`config.mk`:
```
export PLATFORM = ihp-sg13g2
export DESIGN_NAME = loba_acc_stage
export DESIGN_NICKNAME = d
export VERILOG_FILES = /design/src/rtl/loba_acc_pkg.sv /design/src/rtl/loba_sat_add.sv /design/src/rtl/loba_acc_stage.sv
export SDC_FILE = /design/constraint.sdc
export NUM_CORES = 1
export LEC_CHECK = 0
export BUFFER_PORTS_ARGS = -buffer_cell sg13g2_buf_2
export CAP_MARGIN = 20
export CORE_UTILIZATION = 48
export DETAILED_ROUTE_END_ITERATION = 8
export HOLD_SLACK_MARGIN = 0.03
export PLACE_DENSITY = 0.69
export RECOVER_POWER = 100
export SYNTH_ARGS = -nofsm -noshare
export SYNTH_HDL_FRONTEND = slang
export SYNTH_SLANG_ARGS = --single-unit
```
`constraint.sdc`:
```
create_clock -name clk -period 2.2 [get_ports clk]
set_clock_uncertainty 0.15 [all_clocks]
set_input_delay 0.22 -clock clk [delete_from_list [all_inputs] [get_ports clk]]
set_output_delay 0.22 -clock clk [all_outputs]
set_load 0.1 [all_outputs]
```
`src/rtl/loba_acc_pkg.sv`:
```
// Shared types and defaults for the LOBA product accumulator stage.
// Build option LOBA_ACC_SAT_EN selects saturating accumulation (see loba_sat_add).
package loba_acc_pkg;

    typedef enum logic {
        ACCUM = 1'b0,
        HOLD  = 1'b1
    } state_t;

    localparam int unsigned N_DEF     = 16;
    localparam int unsigned LEN_DEF   = 4;
    localparam int unsigned ACC_W_DEF = 36;

    // Width able to hold a count from 0 to len inclusive.
    function automatic int unsigned cnt_w(input int unsigned len);
        return (len < 1) ? 1 : $clog2(len + 1);
    endfunction

endpackage

```
`src/rtl/loba_sat_add.sv`:
```
// Combinational ACC_W-bit unsigned adder with carry-out.
// With LOBA_ACC_SAT_EN defined, a carry clamps the sum to all-ones; otherwise it wraps.
module loba_sat_add
    import loba_acc_pkg::*;
#(
    parameter int unsigned ACC_W = ACC_W_DEF
) (
    input  logic [ACC_W-1:0] i_a,
    input  logic [ACC_W-1:0] i_b,
    output logic [ACC_W-1:0] o_sum,
    output logic             o_carry
);

    logic [ACC_W:0] w_full;

    assign w_full  = {1'b0, i_a} + {1'b0, i_b};
    assign o_carry = w_full[ACC_W];

`ifdef LOBA_ACC_SAT_EN
    // Once clamped, any further non-zero addend carries again, so the clamp persists.
    assign o_sum = o_carry ? {ACC_W{1'b1}} : w_full[ACC_W-1:0];
`else
    assign o_sum = w_full[ACC_W-1:0];
`endif

endmodule

```
`src/rtl/loba_acc_stage.sv`:
```
// Groups LEN multiplier products into a sum, presented on a held valid/ready output.
// Build option LOBA_ACC_SAT_EN selects saturating instead of wrapping accumulation.
module loba_acc_stage
    import loba_acc_pkg::*;
#(
    parameter int unsigned N     = N_DEF,
    parameter int unsigned LEN   = LEN_DEF,
    parameter int unsigned ACC_W = ACC_W_DEF,
    localparam int unsigned CNT_W = cnt_w(LEN)
) (
    input  logic               clk,
    input  logic               rst_n,
    input  logic               in_valid,
    output logic               in_ready,
    input  logic [2*N-1:0]     in_p,
    input  logic               flush,
    output logic               out_valid,
    input  logic               out_ready,
    output logic [ACC_W-1:0]   out_sum,
    output logic [CNT_W-1:0]   out_cnt,
    output logic               out_ovf
);

    state_t             r_state;
    state_t             w_state_nxt;
    logic [ACC_W-1:0]   r_acc;
    logic [CNT_W-1:0]   r_cnt;
    logic               r_ovf;
    logic               r_out_valid;
    logic [ACC_W-1:0]   r_out_sum;
    logic [CNT_W-1:0]   r_out_cnt;
    logic               r_out_ovf;

    logic               w_beat;
    logic               w_close;
    logic [ACC_W-1:0]   w_p_ext;
    logic [ACC_W-1:0]   w_add_sum;
    logic               w_add_carry;
    logic [ACC_W-1:0]   w_acc_nxt;
    logic [CNT_W-1:0]   w_cnt_nxt;
    logic               w_ovf_nxt;

    assign w_p_ext = ACC_W'(in_p);

    loba_sat_add #(.ACC_W(ACC_W)) u_add (
        .i_a     (r_acc),
        .i_b     (w_p_ext),
        .o_sum   (w_add_sum),
        .o_carry (w_add_carry)
    );

    assign w_beat    = in_valid & in_ready;
    assign w_acc_nxt = w_beat ? w_add_sum : r_acc;
    assign w_cnt_nxt = w_beat ? r_cnt + CNT_W'(1) : r_cnt;
    assign w_ovf_nxt = r_ovf | (w_beat & w_add_carry);

    // An idle flush (nothing accumulated, no beat) must not emit an empty group.
    assign w_close = (r_state == ACCUM) &
                     ((w_beat & (r_cnt == CNT_W'(LEN - 1))) |
                      (flush & ((r_cnt != '0) | w_beat)));

    // NOTE: sequential state uses non-blocking assignments so every register samples pre-edge values.
    always_ff @(posedge clk or negedge rst_n) begin
        if (!rst_n) begin
            r_state <= ACCUM;
        end else begin
            r_state <= w_state_nxt;
        end
    end

    // NOTE: default assignment first so no path through the case leaves a latch.
    always_comb begin
        w_state_nxt = r_state;
        case (r_state)
            ACCUM:   if (w_close)   w_state_nxt = HOLD;
            HOLD:    if (out_ready) w_state_nxt = ACCUM;
            default: w_state_nxt = ACCUM;
        endcase
    end

    // Decoded from state alone, so out_ready never reaches in_ready combinationally.
    always_comb begin
        in_ready = (r_state == ACCUM);
    end

    always_ff @(posedge clk or negedge rst_n) begin
        if (!rst_n) begin
            r_acc <= '0;
            r_cnt <= '0;
            r_ovf <= 1'b0;
        end else if (w_close) begin
            r_acc <= '0;
            r_cnt <= '0;
            r_ovf <= 1'b0;
        end else begin
            r_acc <= w_acc_nxt;
            r_cnt <= w_cnt_nxt;
            r_ovf <= w_ovf_nxt;
        end
    end

    always_ff @(posedge clk or negedge rst_n) begin
        if (!rst_n) begin
            r_out_valid <= 1'b0;
            r_out_sum   <= '0;
            r_out_cnt   <= '0;
            r_out_ovf   <= 1'b0;
        end else if (w_close) begin
            r_out_valid <= 1'b1;
            r_out_sum   <= w_acc_nxt;
            r_out_cnt   <= w_cnt_nxt;
            r_out_ovf   <= w_ovf_nxt;
        end else if (r_state == HOLD && out_ready) begin
            r_out_valid <= 1'b0;
        end
    end

    assign out_valid = r_out_valid;
    assign out_sum   = r_out_sum;
    assign out_cnt   = r_out_cnt;
    assign out_ovf   = r_out_ovf;

endmodule

```
Word-level counts from Yosys, hierarchy flattened
Cells that the tools add are included.
Widths: inputs -> output; s select.
Word-level totals
  input bits: 37
  register bits after elaboration: 82
  logic and storage cells: 33
Operators by class
  bitwise operators: 9
  multiplexer cells: 10
  add/sub/neg operators: 2
  equality and inequality tests: 1
  reductions and logical operators: 3
Operator list (count)
  $mux 36: 2
  $add 36x32->37: 1
  $mux 3: 2
  $and 1x1->1: 5
  $mux 1: 5
  $add 3x1->3 const B: 1
  $eq 3x2->1 const B: 1
  $or 1x1->1: 3
  $reduce_bool 3->1: 1
  $pmux 1 s2: 1
  $reduce_bool 2->1: 1
  $logic_and 1x1->1: 1
  $not 1->1: 1

Depth between registers and ports, before layout
Gate-level depths: netlist of the first run.
  word-level depth: 8
  gate-level depth with buffers: 13
  depth with buffers taken out: 11

Hierarchy
From an unflattened synthesis of the first run, not the netlist that was laid out.
Second synthesis, totals
  cell total of the unflattened synthesis: 597
  area, all modules: 9915.4 um2
Modules (own cells, without submodules)
  loba_acc_stage: cells an instance 230, area an instance 6132.7 um2, instances 1
  loba_sat_add: cells an instance 367, area an instance 3782.7 um2, instances 1

Worst setup path before layout of the first run
Ideal clock, no wire load.
  path type: input -> register
  start point: input in_p[0]
  end point: register r_acc[29]
  path buffers: 1
  required time: 1.928 ns
  stages on the path: 12
  slack: 0.200 ns
  library setup time: 0.122 ns
  arrival: 1.729 ns
  cells stage by stage: a21o_1 -> a21o_2 -> o21ai_1 -> a21o_2 -> a221oi_1 -> buf_4 -> o21ai_1 -> nand4_1 -> o21ai_1 -> a21oi_1 -> o21ai_1 -> mux2_1
Between the ends
  word-level cells in the longest chain between the ends: 3
RTL lines
  start: declaration: line loba_acc_stage.sv:15  | input logic [2*N-1:0] in_p,
  $add 36x32->37: line loba_sat_add.sv:16  | assign w_full = {1'b0, i_a} + {1'b0, i_b};
  $mux 36: line loba_acc_stage.sv:53  | assign w_acc_nxt = w_beat ? w_add_sum : r_acc;
  $mux 36: line loba_acc_stage.sv:91  | end else if (w_close) begin
  end signal: assignment: line loba_acc_stage.sv:96  | r_acc <= w_acc_nxt;
  end: declaration: line loba_acc_stage.sv:26  | logic [ACC_W-1:0] r_acc;
No other way between the ends.
A chain may end at the register's enable or synchronous reset.

Worst setup path after layout of the first run
  start point: register r_acc[1]
  end point: register r_acc[29]
Between the ends
  word-level cells in the longest chain between the ends: 3
RTL lines (line)
  $add 36x32->37: loba_sat_add.sv:16
  $mux 36: loba_acc_stage.sv:53
  $mux 36: loba_acc_stage.sv:91
No other way between the ends.

==> results.sh, run 1 <==
export IMPL_synth_seq_cells=82
export IMPL_drive_gt1_share_pct=9.206
export IMPL_fp_coreArea_um2=21170
export IMPL_wl_per_cell_um=23.47
export IMPL_r2r_start="r_acc[1]$_DFF_PN0_"
export IMPL_slew_headroom_pct=81.88
export IMPL_crit_path_max_fanout=4
export IMPL_antenna_cells=0
export IMPL_utilization_pct=56.64
export IMPL_end_kind="flop"
export IMPL_top_layer="Metal4"
export IMPL_cts_htree_levels=4
export IMPL_io_buffers=78
export IMPL_nNetsFinal=894
export IMPL_ios=79
export IMPL_grt_max_degree=17
export IMPL_worst_pin_slew_ns=0.4543
export IMPL_num_tap_cells=0
export IMPL_clock_sinks=82
export IMPL_power_density_nw_per_um2=686.5
export IMPL_synth_seq_area_share_pct=38.29
export IMPL_synth_area_leaders="dfrbpq_1, xnor2_1, o21ai_1, nor2_1, nand2_1"
export IMPL_vias=5329
export IMPL_ys_flop_type="dfrbpq_1"
export IMPL_grt_pass1_wl_mm=32.95
export IMPL_ir_drop_uv=7565
export IMPL_dp_cells=820
export IMPL_wl_metal3_mm=8.941
export IMPL_dr_wl_metal4_um=477
export IMPL_hold_viol=0
export IMPL_overflow=0
export IMPL_wl_metal2_mm=10.97
export IMPL_fill_cells=1206
export IMPL_status="finished, violations left"
export IMPL_cts_tree="built"
export IMPL_max_cap_viol_count=0
export IMPL_routabilityCongestion=0.5061
export IMPL_grt_pass1_vias=5289
export IMPL_yosysTopAreaCell="dfrbpq_1"
export IMPL_dr_pass1_iters=5
export IMPL_violations="max-fanout violations"
export IMPL_antenna_left=0
export IMPL_fin_crit_sh_pct=97.06
export IMPL_critPathArrivalTime_ns=2.17
export IMPL_crit_start="r_acc[1]$_DFF_PN0_"
export IMPL_drcViolationCount=0
export IMPL_cts_path_max_buffers=2
export IMPL_hold_class="in -> reg"
export IMPL_drt_iter0_drc=284
export IMPL_area_growth_pct=14.27
export IMPL_drv_slew=0
export IMPL_p_leak_uw=0.6340
export IMPL_numCtsBuffers=17
export IMPL_final_common_cell="buf_1"
export IMPL_hp_start="in_p[19]"
export IMPL_fp_dieArea_um2=33430
export IMPL_avgSynthCellArea_um2=14.26
export IMPL_num_rows=38
export IMPL_netlist_area_leader_share_pct=38.29
export IMPL_routed_wl_mm=20.39
export IMPL_startpoint_type="flop"
export IMPL_fin_crit_ns=2.135
export IMPL_placed_cell_area_um2=11020
export IMPL_stdcell_area_um2=11990
export IMPL_total_power_uw=8231
export IMPL_start_util_pct=49.57
export IMPL_r2r_slack_ns=0.06
export IMPL_dp_hpwl_mm=16.05
export IMPL_synthesis_nets=773
export IMPL_root_buffer="buf_8"
export IMPL_yosys_warnings=1
export IMPL_yosysUniqueCellTypes=35
export IMPL_synthCells=736
export IMPL_viasPerCell=6.132
export IMPL_antenna_found_initial=0
export IMPL_hold_depth=3
export IMPL_die_h_um=182.9
export IMPL_die_w_um=182.9
export IMPL_hold_ws_ns=0.06013
export IMPL_worstRegToRegCells=14
export IMPL_clock_latency_ns=0.31
export IMPL_fmax_ghz=0.4683
export IMPL_drv_fanout=1
export IMPL_clkSlewWorstSetupHoldPaths_ns=0.03
export IMPL_track_usage_pct=8.341
export IMPL_crit_required_ns=2.24
export IMPL_critPathKind="reg -> reg"
export IMPL_final_cell_mix="buf_1, o21ai_1, nor2_1, dfrbpq_1, nand2_1"
export IMPL_instances_no_fill=869
export IMPL_synth_cell_area_um2=10490
export IMPL_setup_viol=0
export IMPL_rsz0062_at_grt="yes"
## cells in the mapped netlist (7+ instances only)
cell type	n
a21o_1	22
a21oi_1	47
a221oi_1	13
a22oi_1	7
and2_1	18
and3_1	16
buf_1	40
buf_2	13
buf_4	12
buf_8	7
dfrbpq_1	82
inv_1	31
nand2_1	68
nand3_1	32
nand4_1	12
nor2_1	74
nor3_1	28
o21ai_1	87
xnor2_1	59
xor2_1	16
## registers in the layout, summed over array words and instances, names as in the netlist
name and cells:
r_acc 36, r_cnt 3, out_sum 36, out_valid 1
r_ovf 1, r_state 1, out_cnt 3, out_ovf 1
## cells by family (layout without fill, tap and decap cells)
logic type | count (synthesis) | in the layout | share of synthesized area (%)
AND/OR/NAND/NOR | 293 | 293 | 24.76
flip-flops | 82 | 82 | 38.29
XOR/XNOR | 75 | 75 | 10.38
AO/OA/AOI/OAI | 180 | 180 | 17.32
multiplexers | 3 | 3 | 0.5188
buffers and inverters | 103 | 236 | 8.733
## worst max-delay path, cell delays in order (launching register included)
cell and delay [ns]:
dfrbpq_2 0.19, a21o_1 0.12, a21o_2 0.15, o21ai_1 0.17, a21o_2 0.16, a221oi_1 0.07
buf_2 0.11, o21ai_1 0.09, nand4_1 0.13, buf_4 0.12, o21ai_1 0.12, buf_2 0.11
a21oi_2 0.05, o21ai_1 0.11, mux2_1 0.17
## cell type report
| type | count | area, um^2 | area share [%] |
|---|---|---|---|
| clock buffers | 17 | 749.3 | 6.250 |
| clock inverters | 14 | 76.20 | 0.6356 |
| inverters | 31 | 168.7 | 1.407 |
| multi-input cells | 551 | 5585 | 46.58 |
| flip-flops and latches | 82 | 4032 | 33.63 |
| repair buffers | 174 | 1379 | 11.50 |
## timing repair
action,in CTS,in global routing
hold buffers,2,0
cloned,0,0
resized for setup,0,18
pin swaps,1,29
setup endpoints to repair,1,22
setup buffers,1,15
endpoints found under the hold margin,4,0
## metal layers
metal | GRT usage, % | vias to the layer above
Metal5 | 0 | -
Metal3 | 13.31 | 108
Metal1 | - | 2818
Metal2 | 20.85 | 2403
Metal4 | 0.01344 | 0
## worst paths after layout
check                                     endpoint
hold reg to reg            out_sum[14]$_DFFE_PN0P_
setup / recovery               r_acc[29]$_DFF_PN0_
max in group asynchronous       r_acc[7]$_DFF_PN0_
setup reg to reg               r_acc[29]$_DFF_PN0_
min in group asynchronous      r_acc[34]$_DFF_PN0_
hold / removal             out_sum[19]$_DFFE_PN0P_
## power breakdown
group | total (uW) | internal (uW) | switching, uW
registers | 3220 | 2870 | 343
clock network | 1620 | 1110 | 509
logic | 3400 | 1020 | 2370
## through the flow
stage,setup WS (ns),TNS (ns)
2_1_floorplan,0.1996,0
3_3_place_gp,0.01193,0
3_5_place_dp,-0.08269,-0.1700
4_1_cts,0.02358,0
5_1_grt,-0.01677,-0.05391
6_report,0.06463,0
No activity file was read; power rests on OpenSTA's default activity.
==> inputs of run 2 (changes only) <==
REMOVE_ABC_BUFFERS = 1   (was default)
SYNTH_HIERARCHICAL = 1   (was default)
==> results.sh, run 2 <==
export IMPL_status="finished, violations left"
export IMPL_violations="max-fanout violations, negative setup slack"
export IMPL_crit_required_ns=2.24
export IMPL_ir_drop_uv=9612
export IMPL_synthCells=597
export IMPL_slew_headroom_pct=81.71
export IMPL_routabilityCongestion=0.5116
export IMPL_routed_wl_mm=18.72
export IMPL_crit_slowest_cell="dfrbpq_1"
export IMPL_overflow=0
export IMPL_power_density_nw_per_um2=771.8
export IMPL_drcViolationCount=0
export IMPL_crit_path_max_incr_delay_ns=0.19
export IMPL_yosysTopAreaCell="dfrbpq_1"
export IMPL_drv_fanout=1
export IMPL_viasPerCell=6.034
export IMPL_clock_sinks=82
export IMPL_wl_metal3_mm=8.141
export IMPL_hold_depth=4
export IMPL_grt_pass1_wl_mm=30.20
export IMPL_hold_viol=0
export IMPL_fin_crit_ns=2.224
export IMPL_dr_pass1_iters=4
export IMPL_drv_slew=0
export IMPL_cp_num_cells=14
export IMPL_crit_buf_inv=2
export IMPL_critPathKind="reg -> reg"
export IMPL_setup_viol=2
export IMPL_wl_per_cell_um=24.35
export IMPL_intPower_uw=5680
export IMPL_dr_wl_metal4_um=412
export IMPL_root_buffer="buf_8"
export IMPL_io_buffers=78
export IMPL_grtUsagemetal2_pct=20.85
export IMPL_grt_max_degree=17
export IMPL_grt_busiest_layer="Metal2"
export IMPL_worstRegToRegCells=14
export IMPL_ios=79
export IMPL_wl_metal2_mm=10.17
export IMPL_drt_iter0_drc=329
export IMPL_fp_coreArea_um2=20010
export IMPL_antenna_found_initial=0
export IMPL_path_delay_family="compound AO/OA/AOI/OAI gates"
export IMPL_p_switching_uw=3407
export IMPL_end_kind="flop"
export IMPL_track_usage_pct=8.220
export IMPL_cts_tree="built"
export IMPL_final_cell_mix="buf_1, dfrbpq_1, mux2_1, and2_1"
export IMPL_worst_pin_slew_ns=0.4587
export IMPL_clock_latency_ns=0.30
export IMPL_synthTopCellsByCount="dfrbpq_1, mux2_1, and2_1"
export IMPL_total_power_uw=9087
export IMPL_clkSlewWorstSetupHoldPaths_ns=0.03
export IMPL_final_common_cell="buf_1"
export IMPL_nNetsFinal=794
export IMPL_vias=4640
export IMPL_hold_ws_ns=0.1463
export IMPL_fp_dieArea_um2=31940
export IMPL_worstPathCellList="a22oi_1 > o21ai_1 > nand4_1 > buf_2 > a221oi_1 > or4_1 > a21o_2 > a221oi_1 > nor4_2 > nor4_2 > xnor2_1 > mux2_1 > buf_1 > and2_1"
export IMPL_die_h_um=178.7
export IMPL_avgSynthCellArea_um2=16.61
export IMPL_cts_htree_levels=4
export IMPL_synth_seq_area_share_pct=40.51
export IMPL_start_util_pct=49.56
export IMPL_fin_ws_ns=-0.02368
export IMPL_p_comb_share_pct=45.6
export IMPL_critPathArrivalTime_ns=2.26
export IMPL_num_tap_cells=0
export IMPL_swShare_pct=37.49
export IMPL_startpoint_type="flop"
export IMPL_max_cap_viol_count=0
export IMPL_fmax_ghz=0.4497
export IMPL_yosysMostFrequentCell="dfrbpq_1"
export IMPL_yosys_warnings=4
export IMPL_p_clk_share_pct=17.8
export IMPL_synth_area_leaders="dfrbpq_1, mux2_1, xnor2_1, and2_1, nand2_1"
export IMPL_drive_gt1_share_pct=12.09
export IMPL_numCtsBuffers=17
export IMPL_netlist_area_leader_share_pct=40.51
export IMPL_num_rows=37
export IMPL_yosysUniqueCellTypes=38
export IMPL_crit_path_max_fanout=8
export IMPL_grt_util_metal4_pct=0.1132
export IMPL_dp_hpwl_mm=14.43
export IMPL_synth_cell_area_um2=9916
export IMPL_cts_path_max_buffers=2
export IMPL_antenna_left=0
export IMPL_p_leak_uw=0.5848
export IMPL_grt_use_metal3_pct=12.75
export IMPL_synth_seq_cells=82
export IMPL_seqPwrFrac_pct=36.6
export IMPL_grt_pass1_vias=4703
export IMPL_ys_flop_type="dfrbpq_1"
export IMPL_area_growth_pct=18.74
export IMPL_hold_class="in -> reg"
export IMPL_rsz0062_at_grt="yes"
export IMPL_fin_crit_sh_pct=101.1
export IMPL_die_w_um=178.7
export IMPL_antenna_cells=0
[run 2: changes by cell type in the layout (fill, tap and decap cells not counted), moves of 11 or more]
| cell | change |
|---|---|
| tielo | +14 |
| mux2_1 | +72 |
| and2_1 | +34 |
| a21o_1 | -14 |
| nand2_1 | -19 |
| a21oi_1 | -24 |
| o21ai_1 | -55 |
| and3_1 | -14 |
| nor3_1 | -17 |
| xnor2_1 | -11 |
| nor2_1 | -54 |
[run 2: cells by family after synthesis]
group                     Yosys count  share of synthesized area (%)
and+or+nand+nor                   210                          19.16
muxes                              76                          13.93
xor gates and xnor gates           73                          10.69
AOI/OAI and AO/OA                  92                          9.677
other                               1                        0.07320
buffers and inverters              63                          5.965
DFF                                82                          40.51
[run 2: layer usage]
layer | vias to the layer above | part of all wire (%)
Metal5 | - | 0
Metal4 | 0 | 2.2
Metal3 | 100 | 43
Metal2 | 2117 | 54
Metal1 | 2423 | -
[run 2: stage by stage]
step | TNS [ns] | worst slack (ns) | std cells | cell area (um^2) | util, %
finish | -0.04686 | -0.02368 | 769 | 11770 | 58.85
floorplan | -6.244 | -0.1962 | 568 | 9533 | -
CTS | 0 | 0.009272 | 761 | 11740 | 58.70
global placement | -0.02738 | -0.01374 | 724 | 10830 | 54.13
global route | -3.680 | -0.1856 | 769 | 11770 | 58.85
detailed placement | -2.067 | -0.1370 | 724 | 10830 | 54.13
[run 2: layout make-up]
cell class | instances | area (um^2)
Inverter | 21 | 114.3
Clock buffer | 17 | 749.3
Timing Repair Buffer | 170 | 1330
Sequential cell | 82 | 4021
Clock inverter | 14 | 76.20
Fill cell | 1097 | 8232
Multi-Input combinational cell | 451 | 5382
Tie cell | 14 | 101.6
[run 2: path summary, 6_finish.rpt]
kind | startpoint | end | slack (ns)
setup / recovery | r_acc[0]$_DFF_PN0_ | r_acc[29]$_DFF_PN0_ | -0.02
hold / removal | flush | r_state$_DFF_PN0_ | 0.15
setup reg to reg | r_acc[0]$_DFF_PN0_ | r_acc[29]$_DFF_PN0_ | -0.02
hold reg to reg | out_sum[21]$_DFFE_PN0P_ | out_sum[21]$_DFFE_PN0P_ | 0.16
max in group asynchronous | rst_n | out_sum[0]$_DFFE_PN0P_ | 0.86
min in group asynchronous | rst_n | out_sum[6]$_DFFE_PN0P_ | 0.48
[run 2: power groups by stage]
| stage | registers (uW) | clock network (uW) | logic (uW) |
|---|---|---|---|
| floorplan | 4430 | 0 | 2130 |
| global placement | 3320 | 0 | 4020 |
| detailed placement | 3340 | 0 | 4100 |
| CTS | 3330 | 1650 | 4150 |
| global route | 3400 | 1720 | 4470 |
| finish | 3330 | 1620 | 4140 |
[run 2: timing repair]
item	in CTS	in global routing
resized for setup	5	21
endpoints found under the setup margin	28	43
setup buffers	4	9
gates cloned	0	0
hold buffers	2	0
pin swaps	7	27
endpoints found under the hold margin	3	0
[run 2: worst reg2reg max path, stage by stage (launching register included)]
cell	delay (ns)
dfrbpq_1	0.19
a22oi_1	0.11
o21ai_1	0.15
nand4_1	0.15
buf_2	0.12
a221oi_1	0.18
or4_1	0.16
a21o_2	0.17
a221oi_1	0.11
nor4_2	0.18
nor4_2	0.07
xnor2_1	0.11
mux2_1	0.14
buf_1	0.07
and2_1	0.07
==> inputs of run 3 (changes only) <==
PLACE_DENSITY = 0.8   (was 0.69)
REMOVE_ABC_BUFFERS = default   (was 1)
==> results.sh, run 3 (same netlist as run 2, synthesis figures left out) <==
export IMPL_status="finished, violations left"
export IMPL_violations="max-fanout violations"
export IMPL_num_rows=37
export IMPL_critPathKind="reg -> reg"
export IMPL_max_cap_viol_count=0
export IMPL_fp_coreArea_um2=20010
export IMPL_routabilityCongestion=0.4892
export IMPL_swShare_pct=37.57
export IMPL_track_usage_pct=8.167
export IMPL_rsz0062_at_grt="yes"
export IMPL_antenna_cells=0
export IMPL_nNetsFinal=788
export IMPL_io_buffers=78
export IMPL_die_w_um=178.7
export IMPL_drv_slew=0
export IMPL_p_clk_share_pct=17.9
export IMPL_drt_iter0_drc=278
export IMPL_crit_path_max_fanout=4
export IMPL_hold_ws_ns=0.1319
export IMPL_drive_gt1_share_pct=11.40
export IMPL_cts_tree="built"
export IMPL_critPathArrivalTime_ns=2.21
export IMPL_power_density_nw_per_um2=775.2
export IMPL_clock_sinks=82
export IMPL_slew_headroom_pct=82.37
export IMPL_p_switching_uw=3406
export IMPL_fp_dieArea_um2=31940
export IMPL_drv_fanout=1
export IMPL_clkSlewWorstSetupHoldPaths_ns=0.03
export IMPL_startpoint_type="flop"
export IMPL_root_buffer="buf_8"
export IMPL_ir_drop_uv=10650
export IMPL_crit_required_ns=2.23
export IMPL_routed_wl_mm=19.02
export IMPL_antenna_found_initial=0
export IMPL_fmax_ghz=0.4594
export IMPL_vias=4708
export IMPL_cts_htree_levels=4
export IMPL_p_comb_share_pct=45.2
export IMPL_antenna_left=0
export IMPL_setup_viol=0
export IMPL_intPower_uw=5661
export IMPL_fill_cells=1077
export IMPL_final_common_cell="buf_1"
export IMPL_wl_per_cell_um=24.93
export IMPL_cts_path_max_buffers=2
export IMPL_viasPerCell=6.170
export IMPL_die_h_um=178.7
export IMPL_start_util_pct=49.56
export IMPL_ios=79
export IMPL_seqPwrFrac_pct=36.9
export IMPL_worst_pin_slew_ns=0.4420
export IMPL_wl_metal2_mm=10.33
export IMPL_dr_wl_metal4_um=829
export IMPL_p_leak_uw=0.5934
export IMPL_numCtsBuffers=17
export IMPL_hold_viol=0
export IMPL_total_power_uw=9068
export IMPL_num_tap_cells=0
export IMPL_grt_pass1_vias=4663
export IMPL_area_growth_pct=17.97
export IMPL_end_kind="flop"
export IMPL_hold_class="in -> reg"
export IMPL_wl_metal3_mm=7.864
export IMPL_grt_max_degree=17
export IMPL_fin_crit_ns=2.177
export IMPL_dr_pass1_iters=4
export IMPL_grt_pass1_wl_mm=29.76
export IMPL_fin_crit_sh_pct=98.94
export IMPL_overflow=0
export IMPL_clock_latency_ns=0.30
export IMPL_dp_hpwl_mm=14.40
export IMPL_final_cell_mix="buf_1, dfrbpq_1, mux2_1, and2_1"
export IMPL_drcViolationCount=0
==> run 3: cell types whose count changed in the layout (fill, tap and decap cells not counted), sizes merged <==
cell         change
buf              -5
dlygate4sd3      -1
==> run 3: final cells by class <==
type	count	area (um^2)	share of cell area (%)
timing repair buffer	164	1268	10.84
clock inverter	14	76.20	0.6515
sequential	82	4023	34.39
tie	14	101.6	0.8686
multi-input combinational	451	5365	45.87
clock buffer	17	749.3	6.406
inverter	21	114.3	0.9772
==> run 3: final timing paths <==
kind | from | to | slack [ns] | depth (start not counted)
hold / removal | flush | out_sum[35]$_DFFE_PN0P_ | 0.13 | 4
setup / recovery | r_acc[0]$_DFF_PN0_ | out_sum[12]$_DFFE_PN0P_ | 0.02 | 15
setup reg to reg | r_acc[0]$_DFF_PN0_ | out_sum[12]$_DFFE_PN0P_ | 0.02 | 15
hold reg to reg | out_valid$_DFFE_PN0P_ | out_valid$_DFFE_PN0P_ | 0.16 | 1
max in group asynchronous | rst_n | out_sum[18]$_DFFE_PN0P_ | 1.31 | 3
min in group asynchronous | rst_n | r_acc[16]$_DFF_PN0_ | 0.27 | 2
==> run 3: worst max-delay path, stage by stage (launching register included) <==
cell and delay (ns):
dfrbpq_2 0.18, a22oi_1 0.13, o21ai_1 0.10, nand4_1 0.05, buf_2 0.09, a221oi_1 0.10
buf_1 0.09, buf_2 0.08, o21ai_1 0.11, nand3_1 0.15, o21ai_1 0.20, a21oi_1 0.12
o21ai_1 0.14, xor2_1 0.14, mux2_1 0.12, mux2_1 0.09
==> run 3: layer usage <==
metal / GRT usage (%) / part of all wire [%]
Metal3: 12.07 / 41
Metal2: 21.13 / 54
Metal4: 0.4668 / 4.4
Metal5: 0 / 0
==> run 3: stage by stage <==
stage,instances,TNS (ns),instance area (um^2),setup slack [ns],util (%)
after global placement,721,-0.06245,10790,-0.04110,53.92
after detailed placement,721,-1.541,10790,-0.1693,53.92
after floorplan,610,0,10010,0.01677,-
after CTS,756,-0.02284,11670,-0.01557,58.34
final,763,0,11700,0.02341,58.47
after global routing,763,-2.641,11700,-0.1484,58.47
==> run 3: power groups by stage <==
| stage | sequential, uW | combinational (uW) | clock [uW] |
|---|---|---|---|
| 3_5_place_dp | 3360 | 4080 | 0 |
| 6_report | 3350 | 4100 | 1620 |
| 4_1_cts | 3350 | 4140 | 1650 |
| 5_1_grt | 3420 | 4410 | 1720 |
| 3_3_place_gp | 3330 | 3980 | 0 |
| 2_1_floorplan | 4390 | 2310 | 0 |
==> run 3: repair_timing <==
item,CTS,global route
hold buffers,1,0
setup endpoints to repair,17,42
resized for setup,4,13
setup buffers,3,8
pin swaps,12,36
endpoints found under the hold margin,2,0
